This design was run with a modified .lib file in place of the original IHP SG13G2 PDK's. Gate delays, capacitances and power were changed (see the excerpt below), so these are not the results of the original IHP SG13G2. The PDK's .lef, .gds and wire RC files are unchanged.

## src/rtl/hazard_pkg.sv

```systemverilog
// Shared types and constants for the pipeline hazard control unit.
package hazard_pkg;

    typedef enum logic [1:0] {
        RUN      = 2'd0,
        MEM_WAIT = 2'd1,
        ERROR    = 2'd2
    } hcu_state_e;

    localparam logic [4:0] REG_ZERO = 5'd0;

endpackage

```

## src/rtl/hazard_control_unit_if.sv

```systemverilog
// Pipeline-side signal bundle for the hazard control unit.
interface hazard_control_unit_if #(
    parameter int unsigned CNT_WIDTH = 32
);
    logic [4:0]           ID_Rs1;
    logic [4:0]           ID_Rs2;
    logic                 ID_UsesRs1;
    logic                 ID_UsesRs2;
    logic                 EX_MemRead;
    logic [4:0]           EX_Rd;
    logic                 EX_Redirect;
    logic                 MEM_MemRead;
    logic                 MEM_MemWrite;
    logic                 dmem_ready;
    logic                 imem_valid;

    logic                 dmem_req;
    logic                 pc_stall;
    logic                 IF_ID_stall;
    logic                 IF_ID_flush;
    logic                 ID_EX_stall;
    logic                 ID_EX_flush;
    logic                 EX_MEM_stall;
    logic                 EX_MEM_flush;
    logic                 MEM_WB_flush;
    logic                 mem_error;
    logic [CNT_WIDTH-1:0] stall_cycles;
    logic [CNT_WIDTH-1:0] redirect_count;

    // Pipeline/core side: supplies hazard inputs, consumes controls.
    modport master (
        output ID_Rs1, ID_Rs2, ID_UsesRs1, ID_UsesRs2, EX_MemRead, EX_Rd, EX_Redirect,
               MEM_MemRead, MEM_MemWrite, dmem_ready, imem_valid,
        input  dmem_req, pc_stall, IF_ID_stall, IF_ID_flush, ID_EX_stall, ID_EX_flush,
               EX_MEM_stall, EX_MEM_flush, MEM_WB_flush, mem_error, stall_cycles,
               redirect_count
    );

    modport slave (
        input  ID_Rs1, ID_Rs2, ID_UsesRs1, ID_UsesRs2, EX_MemRead, EX_Rd, EX_Redirect,
               MEM_MemRead, MEM_MemWrite, dmem_ready, imem_valid,
        output dmem_req, pc_stall, IF_ID_stall, IF_ID_flush, ID_EX_stall, ID_EX_flush,
               EX_MEM_stall, EX_MEM_flush, MEM_WB_flush, mem_error, stall_cycles,
               redirect_count
    );

endinterface

```

## src/rtl/hazard_control_unit_sat_counter.sv

```systemverilog
// Up-counter that sticks at all-ones instead of wrapping.
module sat_counter #(
    parameter int unsigned WIDTH = 32
) (
    input  logic             clk,
    input  logic             reset,
    input  logic             inc,
    output logic [WIDTH-1:0] count
);

    logic [WIDTH-1:0] count_q;
    logic [WIDTH-1:0] count_d;

    always_comb begin
        count_d = count_q;
        if (inc && (count_q != {WIDTH{1'b1}})) begin
            count_d = count_q + WIDTH'(1);
        end
    end

    always_ff @(posedge clk or posedge reset) begin
        if (reset) begin
            count_q <= '0;
        end else begin
            count_q <= count_d;
        end
    end

    assign count = count_q;

endmodule

```

## src/rtl/hazard_control_unit.sv

```systemverilog
// Pipeline stall/flush sequencer: load-use, redirect, fetch miss and data-memory wait/timeout.
module hazard_control_unit
    import hazard_pkg::*;
#(
    parameter int unsigned CNT_WIDTH   = 32,
    parameter int unsigned MEM_TIMEOUT = 255,
    parameter int unsigned TO_WIDTH    = 8
) (
    input logic           clk,
    input logic           reset,
    hazard_control_unit_if.slave hcu
);

    hcu_state_e          state_q, state_d;
    logic [TO_WIDTH-1:0] wait_cnt_q, wait_cnt_d;
    logic                mem_error_q, mem_error_d;

    logic memop;
    logic mem_wait;
    logic load_use;
    logic redirect_taken;
    logic stall_any;

    logic [CNT_WIDTH-1:0] stall_cnt;
    logic [CNT_WIDTH-1:0] redir_cnt;

    assign memop    = hcu.MEM_MemRead | hcu.MEM_MemWrite;
    assign mem_wait = memop & ~hcu.dmem_ready & (state_q != ERROR);

    assign load_use = hcu.EX_MemRead & (hcu.EX_Rd != REG_ZERO) &
                      ((hcu.ID_UsesRs1 & (hcu.EX_Rd == hcu.ID_Rs1)) |
                       (hcu.ID_UsesRs2 & (hcu.EX_Rd == hcu.ID_Rs2)));

    // Outputs are forced low while reset is held, independent of state.
    always_comb begin
        hcu.dmem_req     = 1'b0;
        hcu.pc_stall     = 1'b0;
        hcu.IF_ID_stall  = 1'b0;
        hcu.IF_ID_flush  = 1'b0;
        hcu.ID_EX_stall  = 1'b0;
        hcu.ID_EX_flush  = 1'b0;
        hcu.EX_MEM_stall = 1'b0;
        hcu.EX_MEM_flush = 1'b0;
        hcu.MEM_WB_flush = 1'b0;
        redirect_taken   = 1'b0;
        if (!reset) begin
            hcu.dmem_req = memop & (state_q != ERROR);
            if ((state_q == ERROR) || mem_wait) begin
                hcu.pc_stall     = 1'b1;
                hcu.IF_ID_stall  = 1'b1;
                hcu.ID_EX_stall  = 1'b1;
                hcu.EX_MEM_stall = 1'b1;
                hcu.MEM_WB_flush = 1'b1;
            end else if (hcu.EX_Redirect) begin
                // ID holds a wrong-path instruction, so lower hazards are moot.
                hcu.IF_ID_flush = 1'b1;
                hcu.ID_EX_flush = 1'b1;
                redirect_taken  = 1'b1;
            end else if (load_use) begin
                hcu.pc_stall    = 1'b1;
                hcu.IF_ID_stall = 1'b1;
                hcu.ID_EX_flush = 1'b1;
            end else if (!hcu.imem_valid) begin
                hcu.pc_stall    = 1'b1;
                hcu.IF_ID_flush = 1'b1;
            end
        end
    end

    always_comb begin
        state_d     = state_q;
        wait_cnt_d  = wait_cnt_q;
        mem_error_d = mem_error_q;
        unique case (state_q)
            RUN: begin
                if (mem_wait) begin
                    state_d    = MEM_WAIT;
                    wait_cnt_d = TO_WIDTH'(1);
                end
            end
            MEM_WAIT: begin
                if (mem_wait) begin
                    if (wait_cnt_q == TO_WIDTH'(MEM_TIMEOUT)) begin
                        state_d     = ERROR;
                        mem_error_d = 1'b1;
                    end else begin
                        wait_cnt_d = wait_cnt_q + TO_WIDTH'(1);
                    end
                end else begin
                    state_d    = RUN;
                    wait_cnt_d = '0;
                end
            end
            ERROR: begin
                mem_error_d = 1'b1;
            end
            default: begin
                state_d    = RUN;
                wait_cnt_d = '0;
            end
        endcase
    end

    always_ff @(posedge clk or posedge reset) begin
        if (reset) begin
            state_q     <= RUN;
            wait_cnt_q  <= '0;
            mem_error_q <= 1'b0;
        end else begin
            state_q     <= state_d;
            wait_cnt_q  <= wait_cnt_d;
            mem_error_q <= mem_error_d;
        end
    end

    assign stall_any = hcu.pc_stall | hcu.IF_ID_stall;

    sat_counter #(
        .WIDTH (CNT_WIDTH)
    ) u_stall_cnt (
        .clk   (clk),
        .reset (reset),
        .inc   (stall_any),
        .count (stall_cnt)
    );

    sat_counter #(
        .WIDTH (CNT_WIDTH)
    ) u_redir_cnt (
        .clk   (clk),
        .reset (reset),
        .inc   (redirect_taken),
        .count (redir_cnt)
    );

    assign hcu.stall_cycles   = stall_cnt;
    assign hcu.redirect_count = redir_cnt;
    assign hcu.mem_error      = mem_error_q;

endmodule

```

## src/flat_wrapper.sv

```systemverilog
// flat-port wrapper written by rule: the top's interface ports become plain ports
module hazard_control_unit_flat import hazard_pkg::*;
#(
    parameter int unsigned CNT_WIDTH   = 32,
    parameter int unsigned MEM_TIMEOUT = 255,
    parameter int unsigned TO_WIDTH    = 8
)
  (clk, reset, hcu_ID_Rs1, hcu_ID_Rs2, hcu_ID_UsesRs1, hcu_ID_UsesRs2, hcu_EX_MemRead, hcu_EX_Rd, hcu_EX_Redirect, hcu_MEM_MemRead, hcu_MEM_MemWrite, hcu_dmem_ready, hcu_imem_valid, hcu_dmem_req, hcu_pc_stall, hcu_IF_ID_stall, hcu_IF_ID_flush, hcu_ID_EX_stall, hcu_ID_EX_flush, hcu_EX_MEM_stall, hcu_EX_MEM_flush, hcu_MEM_WB_flush, hcu_mem_error, hcu_stall_cycles, hcu_redirect_count);
  hazard_control_unit_if #(.CNT_WIDTH(CNT_WIDTH)) hcu_i ();
  input logic clk;
  input logic reset;
  input wire logic [$bits(hcu_i.ID_Rs1)-1:0] hcu_ID_Rs1;
  input wire logic [$bits(hcu_i.ID_Rs2)-1:0] hcu_ID_Rs2;
  input wire logic [$bits(hcu_i.ID_UsesRs1)-1:0] hcu_ID_UsesRs1;
  input wire logic [$bits(hcu_i.ID_UsesRs2)-1:0] hcu_ID_UsesRs2;
  input wire logic [$bits(hcu_i.EX_MemRead)-1:0] hcu_EX_MemRead;
  input wire logic [$bits(hcu_i.EX_Rd)-1:0] hcu_EX_Rd;
  input wire logic [$bits(hcu_i.EX_Redirect)-1:0] hcu_EX_Redirect;
  input wire logic [$bits(hcu_i.MEM_MemRead)-1:0] hcu_MEM_MemRead;
  input wire logic [$bits(hcu_i.MEM_MemWrite)-1:0] hcu_MEM_MemWrite;
  input wire logic [$bits(hcu_i.dmem_ready)-1:0] hcu_dmem_ready;
  input wire logic [$bits(hcu_i.imem_valid)-1:0] hcu_imem_valid;
  output wire logic [$bits(hcu_i.dmem_req)-1:0] hcu_dmem_req;
  output wire logic [$bits(hcu_i.pc_stall)-1:0] hcu_pc_stall;
  output wire logic [$bits(hcu_i.IF_ID_stall)-1:0] hcu_IF_ID_stall;
  output wire logic [$bits(hcu_i.IF_ID_flush)-1:0] hcu_IF_ID_flush;
  output wire logic [$bits(hcu_i.ID_EX_stall)-1:0] hcu_ID_EX_stall;
  output wire logic [$bits(hcu_i.ID_EX_flush)-1:0] hcu_ID_EX_flush;
  output wire logic [$bits(hcu_i.EX_MEM_stall)-1:0] hcu_EX_MEM_stall;
  output wire logic [$bits(hcu_i.EX_MEM_flush)-1:0] hcu_EX_MEM_flush;
  output wire logic [$bits(hcu_i.MEM_WB_flush)-1:0] hcu_MEM_WB_flush;
  output wire logic [$bits(hcu_i.mem_error)-1:0] hcu_mem_error;
  output wire logic [$bits(hcu_i.stall_cycles)-1:0] hcu_stall_cycles;
  output wire logic [$bits(hcu_i.redirect_count)-1:0] hcu_redirect_count;
  assign hcu_i.ID_Rs1 = hcu_ID_Rs1;
  assign hcu_i.ID_Rs2 = hcu_ID_Rs2;
  assign hcu_i.ID_UsesRs1 = hcu_ID_UsesRs1;
  assign hcu_i.ID_UsesRs2 = hcu_ID_UsesRs2;
  assign hcu_i.EX_MemRead = hcu_EX_MemRead;
  assign hcu_i.EX_Rd = hcu_EX_Rd;
  assign hcu_i.EX_Redirect = hcu_EX_Redirect;
  assign hcu_i.MEM_MemRead = hcu_MEM_MemRead;
  assign hcu_i.MEM_MemWrite = hcu_MEM_MemWrite;
  assign hcu_i.dmem_ready = hcu_dmem_ready;
  assign hcu_i.imem_valid = hcu_imem_valid;
  assign hcu_dmem_req = hcu_i.dmem_req;
  assign hcu_pc_stall = hcu_i.pc_stall;
  assign hcu_IF_ID_stall = hcu_i.IF_ID_stall;
  assign hcu_IF_ID_flush = hcu_i.IF_ID_flush;
  assign hcu_ID_EX_stall = hcu_i.ID_EX_stall;
  assign hcu_ID_EX_flush = hcu_i.ID_EX_flush;
  assign hcu_EX_MEM_stall = hcu_i.EX_MEM_stall;
  assign hcu_EX_MEM_flush = hcu_i.EX_MEM_flush;
  assign hcu_MEM_WB_flush = hcu_i.MEM_WB_flush;
  assign hcu_mem_error = hcu_i.mem_error;
  assign hcu_stall_cycles = hcu_i.stall_cycles;
  assign hcu_redirect_count = hcu_i.redirect_count;
  hazard_control_unit #(.CNT_WIDTH(CNT_WIDTH), .MEM_TIMEOUT(MEM_TIMEOUT), .TO_WIDTH(TO_WIDTH)) u_core (.clk(clk), .reset(reset), .hcu(hcu_i));
endmodule
```

## config.mk

```make
export PLATFORM = ihp-sg13g2
export DESIGN_NAME = hazard_control_unit_flat
export DESIGN_NICKNAME = d
export VERILOG_FILES = /design/src/rtl/hazard_pkg.sv /design/src/rtl/hazard_control_unit_if.sv /design/src/rtl/hazard_control_unit_sat_counter.sv /design/src/rtl/hazard_control_unit.sv /design/src/flat_wrapper.sv
export SDC_FILE = /design/constraint.sdc
export NUM_CORES = 1
export LEC_CHECK = 0
export ABC_AREA = 0
export CORE_MARGIN = 25
export CORE_UTILIZATION = 29
export CTS_BUF_LIST = sg13g2_buf_8
export DETAILED_ROUTE_END_ITERATION = 10
export DONT_BUFFER_PORTS = 1
export GPL_TIMING_DRIVEN = 0
export LIB_FILES = /design/modified/sg13g2_stdcell_typ_1p20V_25C.lib
export SLEW_MARGIN = 0
export SYNTH_ARGS = -nofsm -noshare
export SYNTH_HDL_FRONTEND = slang
export SYNTH_SLANG_ARGS = --single-unit
```

## constraint.sdc

```tcl
create_clock -name clk -period 6.2 [get_ports clk]
set_input_delay 0.31 -clock clk [delete_from_list [all_inputs] [get_ports clk]]
set_output_delay 0.31 -clock clk [all_outputs]
set_load 0.01 [all_outputs]
```

## ihp-sg13g2_excerpts/config.mk

```make
# Some lines of ihp-sg13g2/config.mk
# A value set with ?= is a default, which the design's own settings replace.
export DONT_USE_CELLS += \
sg13g2_lgcp_1 \
sg13g2_sighold \
sg13g2_slgcp_1 \
sg13g2_dfrbp_2
export CORE_MARGIN ?= 17.5
export PLACE_DENSITY ?= 0.65
export MIN_ROUTING_LAYER    ?= Metal2
export MAX_ROUTING_LAYER    ?= Metal5
```

## ihp-sg13g2_excerpts/tech.lef

```lef
# Some lines of ihp-sg13g2/lef/sg13g2_tech.lef
LAYER Metal2
  TYPE ROUTING ;
  DIRECTION VERTICAL ;
  PITCH 0.48 ;
  WIDTH 0.20 ;
END Metal2
LAYER Metal3
  TYPE ROUTING ;
  DIRECTION HORIZONTAL ;
  PITCH 0.42 ;
  WIDTH 0.20 ;
END Metal3
LAYER Metal4
  TYPE ROUTING ;
  DIRECTION VERTICAL ;
  PITCH 0.48 ;
  WIDTH 0.20 ;
END Metal4
LAYER Metal5
  TYPE ROUTING ;
  DIRECTION HORIZONTAL ;
  PITCH 0.42 ;
  WIDTH 0.20 ;
END Metal5
# Some lines of ihp-sg13g2/lef/sg13g2_stdcell.lef
SITE CoreSite
  CLASS CORE ;
  SIZE 0.48 BY 3.78 ;
END CoreSite
```

## ihp-sg13g2_excerpts/setRC.tcl

```tcl
# Some lines of ihp-sg13g2/setRC.tcl
# Resistance in kohm and capacitance in pF, per um of wire. Final timing uses extracted values instead.
set_layer_rc -layer Metal2 -resistance 2.53519E-03 -capacitance 1.69121E-04
set_layer_rc -layer Metal3 -resistance 1.54329E-03 -capacitance 1.82832E-04
set_layer_rc -layer Metal4 -resistance 6.31424E-04 -capacitance 1.66454E-04
set_layer_rc -layer Metal5 -resistance 6.84051E-04 -capacitance 8.57431E-05
set_wire_rc -signal -resistance 2.07259E-03 -capacitance 1.73072E-04
set_wire_rc -clock -resistance 2.48603E-03 -capacitance 1.44812E-04
```

## ihp-sg13g2_excerpts/modified/cells.lib

```liberty
/* modified .lib: these are not the original PDK's values */
/* An excerpt, not the whole library; the values are the modified ones that the flow read. It holds,
   for a selection of cell families, the type with the most total area after synthesis. It also
   covers part of the worst setup path after layout. Delay tables are given for some arcs of that
   path, cut to the rows and columns near its slews and loads. Where several tables fit an arc's
   edges, the slowest sets its delay; tables that set no delay on this path are left out. The other
   tables are samples, cut to their first index points. Other cells, attributes and tables are
   omitted. */
/* /design/modified/sg13g2_stdcell_typ_1p20V_25C.lib (modified) */
library (sg13g2_stdcell_typ_1p20V_25C) {
  delay_model : table_lookup;
  capacitive_load_unit (1,pf);
  leakage_power_unit : "1pW";
  time_unit : "1ns";
  voltage_unit : "1V";
  input_threshold_pct_fall : 50;
  input_threshold_pct_rise : 50;
  nom_voltage : 1.2;
  output_threshold_pct_fall : 50;
  output_threshold_pct_rise : 50;
  slew_lower_threshold_pct_fall : 20;
  slew_lower_threshold_pct_rise : 20;
  slew_upper_threshold_pct_fall : 80;
  slew_upper_threshold_pct_rise : 80;
  power_lut_template (POWER_7x7ds1) {
    variable_1 : input_transition_time;
    variable_2 : total_output_net_capacitance;
  }
  lu_table_template (TIMING_DELAY_7x7ds1) {
    variable_1 : input_net_transition;
    variable_2 : total_output_net_capacitance;
  }
  power_lut_template (passive_POWER_7x1ds1) {
    variable_1 : input_transition_time;
  }
  cell (sg13g2_a21oi_1) {
    area : 9.072;
    cell_leakage_power : 156.833;
    pin (Y) {
      direction : "output";
      function : "!((A1*A2)+B1)";
      timing () {
        related_pin : "A1";
        timing_sense : negative_unate;
        timing_type : combinational;
        cell_rise (TIMING_DELAY_7x7ds1) {
          index_1 ("0.0186, 0.0966, 0.174");
          index_2 ("0.001, 0.0234");
          values ( \
            "0.0525394, 0.200147", \
            "0.0813655, 0.236501", \
            "0.097145, 0.267066" \
          );
        }
      }
    }
    pin (A1) {
      direction : "input";
      capacitance : 0.00334545;
    }
    pin (A2) {
      direction : "input";
      capacitance : 0.00338493;
    }
    pin (B1) {
      direction : "input";
      capacitance : 0.0031949;
    }
  }
  cell (sg13g2_and4_1) {
    area : 14.5152;
    cell_leakage_power : 124.565;
    pin (X) {
      direction : "output";
      function : "(A*B*C*D)";
      timing () {
        related_pin : "A";
        timing_sense : positive_unate;
        timing_type : combinational;
        cell_rise (TIMING_DELAY_7x7ds1) {
          index_1 ("0.174, 0.3294, 0.6408");
          index_2 ("0.001, 0.0234, 0.039");
          values ( \
            "0.259375, 0.389458, 0.459975", \
            "0.316488, 0.449674, 0.520546", \
            "0.398205, 0.541198, 0.611951" \
          );
        }
      }
    }
    pin (A) {
      direction : "input";
      capacitance : 0.00284372;
    }
    pin (B) {
      direction : "input";
      capacitance : 0.00299495;
    }
    pin (C) {
      direction : "input";
      capacitance : 0.00298943;
    }
    pin (D) {
      direction : "input";
      capacitance : 0.00299898;
    }
  }
  cell (sg13g2_buf_1) {
    area : 7.2576;
    cell_leakage_power : 108.111;
    pin (X) {
      direction : "output";
      function : "A";
    }
    pin (A) {
      direction : "input";
      capacitance : 0.00217285;
    }
  }
  cell (sg13g2_buf_2) {
    area : 9.072;
    pin (X) {
      direction : "output";
      function : "A";
      timing () {
        related_pin : "A";
        timing_sense : positive_unate;
        timing_type : combinational;
        cell_fall (TIMING_DELAY_7x7ds1) {
          index_1 ("0.0186, 0.0966, 0.174");
          index_2 ("0.001, 0.0468, 0.078");
          values ( \
            "0.079362, 0.159338, 0.205018", \
            "0.126527, 0.208194, 0.253984", \
            "0.157537, 0.241679, 0.287668" \
          );
        }
      }
    }
    pin (A) {
      direction : "input";
      capacitance : 0.00251449;
    }
  }
  cell (sg13g2_dfrbpq_1) {
    area : 48.9888;
    cell_leakage_power : 525.831;
    pin (Q) {
      direction : "output";
      function : "IQ";
      timing () {
        related_pin : "CLK";
        timing_sense : non_unate;
        timing_type : rising_edge;
        cell_rise (TIMING_DELAY_7x7ds1) {
          index_1 ("0.0186, 0.0966");
          index_2 ("0.0234, 0.039, 0.0648");
          values ( \
            "0.321256, 0.384064, 0.488276", \
            "0.376568, 0.439544, 0.543237" \
          );
        }
      }
    }
    pin (CLK) {
      direction : "input";
      capacitance : 0.00296356;
      internal_power () {
        rise_power (passive_POWER_7x1ds1) {
          index_1 ("0.0186, 0.0966");
          values ( \
            "0.0112677, 0.0108737" \
          );
        }
      }
    }
    pin (D) {
      direction : "input";
      capacitance : 0.00151899;
    }
    pin (RESET_B) {
      direction : "input";
      capacitance : 0.00544273;
    }
    ff (IQ,IQN) {
      clear : "RESET_B'";
      clocked_on : "CLK";
      next_state : "D";
    }
  }
  cell (sg13g2_inv_1) {
    area : 5.4432;
    cell_leakage_power : 47.8824;
    pin (Y) {
      direction : "output";
      function : "!(A)";
      timing () {
        related_pin : "A";
        timing_sense : negative_unate;
        timing_type : combinational;
        cell_rise (TIMING_DELAY_7x7ds1) {
          index_1 ("0.0186, 0.0966");
          index_2 ("0.001, 0.0234, 0.039");
          values ( \
            "0.0304358, 0.125647, 0.189643", \
            "0.0589534, 0.188521, 0.255066" \
          );
        }
      }
    }
    pin (A) {
      direction : "input";
      capacitance : 0.00289612;
    }
  }
  cell (sg13g2_mux2_1) {
    area : 18.144;
    cell_leakage_power : 369.509;
    pin (X) {
      direction : "output";
      function : "(!S*A0)+(S*A1)";
      timing () {
        related_pin : "A0";
        timing_sense : positive_unate;
        timing_type : combinational;
        cell_rise (TIMING_DELAY_7x7ds1) {
          index_1 ("0.0186, 0.0966");
          index_2 ("0.001, 0.0234, 0.039");
          values ( \
            "0.0948702, 0.179673, 0.232977", \
            "0.137516, 0.222718, 0.276138" \
          );
        }
      }
    }
    pin (A0) {
      direction : "input";
      capacitance : 0.00258591;
    }
    pin (A1) {
      direction : "input";
      capacitance : 0.00268269;
    }
    pin (S) {
      direction : "input";
      capacitance : 0.00469679;
    }
  }
  cell (sg13g2_nand4_1) {
    area : 10.8864;
    cell_leakage_power : 83.3303;
    pin (Y) {
      direction : "output";
      function : "!(A*B*C*D)";
      timing () {
        related_pin : "D";
        timing_sense : negative_unate;
        timing_type : combinational;
        cell_rise (TIMING_DELAY_7x7ds1) {
          index_1 ("0.0186, 0.0966, 0.174");
          index_2 ("0.001, 0.0234, 0.039");
          values ( \
            "0.0416957, 0.122142, 0.17602", \
            "0.0824458, 0.175628, 0.230044", \
            "0.106818, 0.220095, 0.279263" \
          );
        }
        cell_fall (TIMING_DELAY_7x7ds1) {
          index_1 ("0.0186, 0.0966, 0.174");
          index_2 ("0.001, 0.0234, 0.039");
          values ( \
            "0.101207, 0.318286, 0.467796", \
            "0.132729, 0.353782, 0.503732", \
            "0.15433, 0.382392, 0.532998" \
          );
        }
      }
      internal_power () {
        related_pin : "D";
        rise_power (POWER_7x7ds1) {
          index_1 ("0.0186, 0.0966");
          index_2 ("0.001, 0.0234, 0.039");
          values ( \
            "0.00181962, 0.00179039, 0.00178831", \
            "0.00166198, 0.00172553, 0.00168577" \
          );
        }
      }
    }
    pin (A) {
      direction : "input";
      capacitance : 0.00235424;
    }
    pin (B) {
      direction : "input";
      capacitance : 0.00246848;
    }
    pin (C) {
      direction : "input";
      capacitance : 0.00248384;
    }
    pin (D) {
      direction : "input";
      capacitance : 0.00245946;
    }
  }
  cell (sg13g2_nor2_1) {
    area : 7.2576;
    cell_leakage_power : 67.9973;
    pin (Y) {
      direction : "output";
      function : "!(A+B)";
      timing () {
        related_pin : "A";
        timing_sense : negative_unate;
        timing_type : combinational;
        cell_rise (TIMING_DELAY_7x7ds1) {
          index_1 ("0.0186, 0.0966");
          index_2 ("0.001, 0.0234");
          values ( \
            "0.0390115, 0.160813", \
            "0.0610179, 0.189757" \
          );
        }
      }
    }
    pin (A) {
      direction : "input";
      capacitance : 0.00279743;
    }
    pin (B) {
      direction : "input";
      capacitance : 0.00268554;
    }
  }
  cell (sg13g2_o21ai_1) {
    area : 9.072;
    cell_leakage_power : 144.37;
    pin (Y) {
      direction : "output";
      function : "!((A1+A2)*B1)";
      timing () {
        related_pin : "A1";
        timing_sense : negative_unate;
        timing_type : combinational;
        cell_rise (TIMING_DELAY_7x7ds1) {
          index_1 ("0.0186, 0.0966");
          index_2 ("0.001, 0.0234");
          values ( \
            "0.0882308, 0.295188", \
            "0.12586, 0.337962" \
          );
        }
      }
    }
    pin (A1) {
      direction : "input";
      capacitance : 0.0028321;
    }
    pin (A2) {
      direction : "input";
      capacitance : 0.0028061;
    }
    pin (B1) {
      direction : "input";
      capacitance : 0.00269609;
    }
  }
  cell (sg13g2_or2_1) {
    area : 9.072;
    cell_leakage_power : 168.896;
    pin (X) {
      direction : "output";
      function : "(A+B)";
      timing () {
        related_pin : "A";
        timing_sense : positive_unate;
        timing_type : combinational;
        cell_rise (TIMING_DELAY_7x7ds1) {
          index_1 ("0.0186, 0.0966, 0.174");
          index_2 ("0.001, 0.0234, 0.039");
          values ( \
            "0.0580577, 0.126011, 0.170747", \
            "0.0963363, 0.164829, 0.209619", \
            "0.121022, 0.19041, 0.235158" \
          );
        }
      }
    }
    pin (A) {
      direction : "input";
      capacitance : 0.00251812;
    }
    pin (B) {
      direction : "input";
      capacitance : 0.00234306;
    }
  }
  cell (sg13g2_tielo) {
    area : 7.2576;
    cell_leakage_power : 61.3189;
    pin (L_LO) {
      direction : "output";
      function : "0";
    }
  }
  cell (sg13g2_xnor2_1) {
    area : 14.5152;
    cell_leakage_power : 185.029;
    pin (Y) {
      direction : "output";
      function : "!(A^B)";
      timing () {
        related_pin : "B";
        timing_sense : positive_unate;
        timing_type : combinational;
        when : "A";
        cell_rise (TIMING_DELAY_7x7ds1) {
          index_1 ("0.0966, 0.174, 0.3294");
          index_2 ("0.001, 0.0234");
          values ( \
            "0.087288, 0.146736", \
            "0.105861, 0.166086", \
            "0.132095, 0.194493" \
          );
        }
      }
      internal_power () {
        related_pin : "B";
        rise_power (POWER_7x7ds1) {
          index_1 ("0.0186, 0.0966, 0.174");
          index_2 ("0.001, 0.0234, 0.039");
          values ( \
            "0.00652282, 0.00649571, 0.00634773", \
            "0.00624633, 0.0063756, 0.00634418", \
            "0.0062509, 0.00638703, 0.00634194" \
          );
        }
      }
    }
    pin (A) {
      direction : "input";
      capacitance : 0.00652128;
    }
    pin (B) {
      direction : "input";
      capacitance : 0.00590244;
    }
  }
}
```

(results with the modified .lib)
==> Use of the excerpt's cells after synthesis <==
{ "synth_cells_by_type": {"columns": ["cell", "count", "area_um2"], "rows": [
  ["dfrbpq_1", 75, 3674.2],
  ["xnor2_1", 49, 711.2],
  ["nand4_1", 29, 315.7],
  ["o21ai_1", 22, 199.6],
  ["and4_1", 13, 188.7],
  ["nor2_1", 14, 101.6],
  ["inv_1", 18, 98.0],
  ["a21oi_1", 10, 90.7],
  ["mux2_1", 5, 90.7],
  ["buf_1", 10, 72.6],
  ["or2_1", 2, 18.1],
  ["buf_2", 1, 9.1],
  ["tielo", 1, 7.3],
  ["types not in the excerpt (18)", 119, 1231.9],
  ["all cells", 368, 6809.4]
]} }

==> Cell delays on the worst setup path of the routed design <==
Extracted parasitics: loads include the wires, and delays are computed at the effective capacitance, not at the whole load.
{ "layout_path_start": {"path_kind": "register to register", "launch_clock_arrival_ns": 0.3006} }
{ "layout_arcs": {"columns": ["cell", "pins", "edge_in_out", "input_wire_delay_ns", "input_transition_ns", "fanout", "load_cap_pF", "arc_delay_ns", "out_arrival_ns"], "rows": [
  ["dfrbpq_1", "CLK -> Q", "rise -> rise", 0.0000, 0.0414, 5, 0.0441, 0.4202, 0.7208],
  ["and4_1", "A -> X", "rise -> rise", 0.0009, 0.2662, 3, 0.0116, 0.3553, 1.0771],
  ["and4_1", "B -> X", "rise -> rise", 0.0001, 0.1139, 4, 0.0208, 0.3639, 1.4411],
  ["and4_1", "B -> X", "rise -> rise", 0.0004, 0.1676, 1, 0.0035, 0.2898, 1.7313],
  ["nand4_1", "D -> Y", "rise -> fall", 0.0000, 0.0677, 1, 0.0042, 0.1526, 1.8839],
  ["buf_2", "A -> X", "fall -> fall", 0.0000, 0.1318, 4, 0.0168, 0.1690, 2.0530],
  ["buf_4", "A -> X", "fall -> fall", 0.0002, 0.0528, 3, 0.0124, 0.1128, 2.1660],
  ["buf_1", "A -> X", "fall -> fall", 0.0000, 0.0329, 8, 0.0409, 0.1988, 2.3649],
  ["nand4_1", "D -> Y", "fall -> rise", 0.0004, 0.1706, 1, 0.0073, 0.1371, 2.5024],
  ["xnor2_1", "B -> Y", "rise -> rise", 0.0001, 0.0976, 1, 0.0049, 0.0978, 2.6002]
]} }
{ "layout_capture": {"t_arrival_ns": 2.6003, "required_time_ns": 6.3108, "slack_ns": 3.7106} }

(results with the modified .lib)
==> impl_metrics.tcl <==
set metrics [dict create \
    nets 432 \
    grt_pass1_wl_mm 21.51 \
    slew_violations 0 \
    synth_cells 368 \
    synth_cell_type_count 31 \
    hold_viol_final 0 \
    gp_congestion 0.6007 \
    clk-insertion-delay-late_ns 0.30 \
    intPower_uw 927.6 \
    crit_path_max_fanout 8 \
    tap_cells 0 \
    p_clk_share_pct 28.3 \
    p_sw_share_pct 18.59 \
    start_kind "register" \
    p_leak_uw 1.071 \
    area.sequential_mm2 0.003674 \
    p_sw_uw 212.0 \
    grt_max_degree 17 \
    setup_tns_ns 0 \
    htree_levels 4 \
    detail-route-antenna-nets 0 \
    die_h_um 203.2 \
    pwr-share-comb_pct 4.9 \
    pwr-share-seq_pct 66.8 \
    viasPerCell 6.759 \
    cap_violations 0 \
    syn_to_final_growth_pct 8.420 \
    initial_core_util_pct 29.50 \
    failed_checks "max-fanout violations" \
    drive_gt1_share_pct 6.585 \
    critPathRequiredTime_ns 6.31 \
    num_vias 2771 \
    powerDensity_mw_per_mm2 154.5 \
    num-fill-cells 1483 \
    grt_overflow 0 \
    first_iter_violations 134 \
    synth.avg_cell_area_um2 18.50 \
    diodes 0 \
    dr_wl_metal4_um 116 \
    finalSetupViolations 0 \
    mostFrequentLayoutCell "dfrbpq_1" \
    die_w_um 203.2 \
    metal2_length_mm 7.620 \
    skew_ns 0.006063 \
    dp.cells 388 \
    cts_sinks 75 \
    die_area_mm2 0.04130 \
    synth_nets 393 \
    rsz0062_at_grt "false" \
    antenna_found_initial 0 \
    drv_fanout 1 \
    routedWlPerCell_um 34.16 \
    hp-class "primary input to register" \
    worstSetupEndpointType "register" \
    cts_resized 0 \
    synth_area_leaders "dfrbpq_1 (54%), xnor2_1 (10%), nand4_1 (4.6%), xor2_1 (3.4%), nand3_1 (2.9%)" \
    ys_seq_area_share_pct 53.96 \
    postCtsSetupBuffers 0 \
    yosys.area.top_type "dfrbpq_1" \
    path_clk_slew_ns 0.04 \
    instances_no_fill 410 \
    layout_common_cells "dfrbpq_1 (75), xnor2_1 (49), buf_1 (30)" \
    cts_tree "done" \
    ys_ff_latch 75 \
    synth_top_area_share_pct 53.96 \
    worst_pin_slew_ns 0.3665 \
    period_minus_slack_ns 2.489 \
    cts_buffers 17 \
    synthFlopType "dfrbpq_1" \
    peakVddDrop_uv 1109 \
    top_layer "Metal4" \
    post-route-period-util_pct 40.15 \
    grt_pass1_vias 2854 \
    path_class "register to register" \
    detailed_place_hpwl_mm 11.06 \
    fmax_mhz 401.7 \
    syn_area_mm2 0.006809 \
    dr.pass1.iters 5 \
    route.detailed.drc 0 \
    rows 40 \
    holdBufCountCts 0 \
    multiInputGateArea_mm2 0.002919 \
    slew_headroom_pct 85.38 \
    cp.arrival_ns 2.60 \
    metal3WireLength_mm 6.268 \
    yosys_warnings 1 \
    core-area_mm2 0.02308 \
    port_buffers 0 \
    cts_root_buf "buf_8" \
    grt.total_usage_pct 4.610 \
    clockBufferDepth 2 \
    routed_wl_mm 14.01 \
    io_pins 99 \
    outcome "finished, violations left" \
]
synthesized netlist by cell type, drive strengths merged, types with 7 or more instances:
| library cell | count |
|---|---|
| and4 | 13 |
| inv | 18 |
| and2 | 20 |
| nand4 | 29 |
| nand3 | 22 |
| xor2 | 16 |
| buf | 13 |
| o21ai | 22 |
| dfrbpq | 75 |
| a21oi | 10 |
| nor3 | 7 |
| and3 | 10 |
| xnor2 | 49 |
| nand2 | 23 |
| nor2 | 14 |
cell families (layout without fill, tap and decap cells):
logic type             count (synthesis)  in the layout  share of synthesized area (%)
AO/OA/AOI/OAI                         37             37                          5.168
XOR/XNOR                              65             65                          13.86
buffers and inverters                 31             73                          3.064
flip-flops                            75             75                          53.96
multiplexers                           5              5                          1.332
other                                  1              1                         0.1066
AND/OR/NAND/NOR                      154            154                          22.52
per-layer routing:
metal,vias up,GRT usage (%)
Metal2,1302,11.53
Metal3,43,7.353
Metal5,-,0
Metal4,0,0
Metal1,1426,-
power groups by stage:
| stage | combinational (µW) | sequential [µW] | clock [µW] |
|---|---|---|---|
| 4_1_cts | 57.0 | 763 | 332 |
| 3_5_place_dp | 56.7 | 772 | 0 |
| 5_1_grt | 64.3 | 767 | 351 |
| 6_report | 56.3 | 762 | 322 |
| 2_1_floorplan | 43.0 | 759 | 0 |
| 3_3_place_gp | 50.9 | 775 | 0 |
metrics by stage:
| step | power (µW) | hold WS (ns) | setup WS, ns | cell area, µm² | utilization [%] |
|---|---|---|---|---|---|
| 2_1_floorplan | 802.3 | 0.3941 | 2.670 | 6809 | - |
| 3_3_place_gp | 826.3 | 0.4175 | 1.464 | 6809 | 29.50 |
| 3_5_place_dp | 828.4 | 0.4239 | 3.366 | 6955 | 30.13 |
| 4_1_cts | 1152 | 0.2518 | 3.693 | 7383 | 31.99 |
| 5_1_grt | 1182 | 0.2658 | 3.493 | 7383 | 31.99 |
| 6_report | 1141 | 0.2825 | 3.711 | 7383 | 31.99 |
path summary, 6_finish.rpt:
kind                            cells after the start                      endpoint  slack [ns]                         start
max in group asynchronous                           5   u_core.u_stall_cnt.count[0]        4.50                         reset
worst min register to register                      1  u_core.u_redir_cnt.count[26]        0.44  u_core.u_redir_cnt.count[26]
min in group asynchronous                           2          u_core.wait_cnt_q[4]        0.53                         reset
worst max-delay path                                9   u_core.u_stall_cnt.count[6]        3.71   u_core.u_stall_cnt.count[8]
worst min-delay path                                3             u_core.state_q[0]        0.28                hcu_dmem_ready
worst max register to register                      9   u_core.u_stall_cnt.count[6]        3.71   u_core.u_stall_cnt.count[8]
worst max-delay path, cell delays in order (launching register included):
cell	delay (ns)
dfrbpq_1	0.42
and4_1	0.36
and4_1	0.36
and4_1	0.29
nand4_1	0.15
buf_2	0.17
buf_4	0.11
buf_1	0.20
nand4_1	0.14
xnor2_1	0.10
flip-flops by register name (all words and copies together), names as in the netlist:
name,count
u_core.u_redir_cnt.count,32
u_core.u_stall_cnt.count,32
u_core.wait_cnt_q,8
u_core.state_q,2
u_core.hcu.mem_error,1
final cells by class:
class	count	area share [%]
clock buffer	17	5.431
sequential	75	49.77
multi-input combinational	261	39.54
clock inverter	5	0.3686
tie	1	0.09830
buffer	13	1.499
inverter	18	1.327
timing repair buffer	20	1.966
Power figures use the tool's default switching activity.
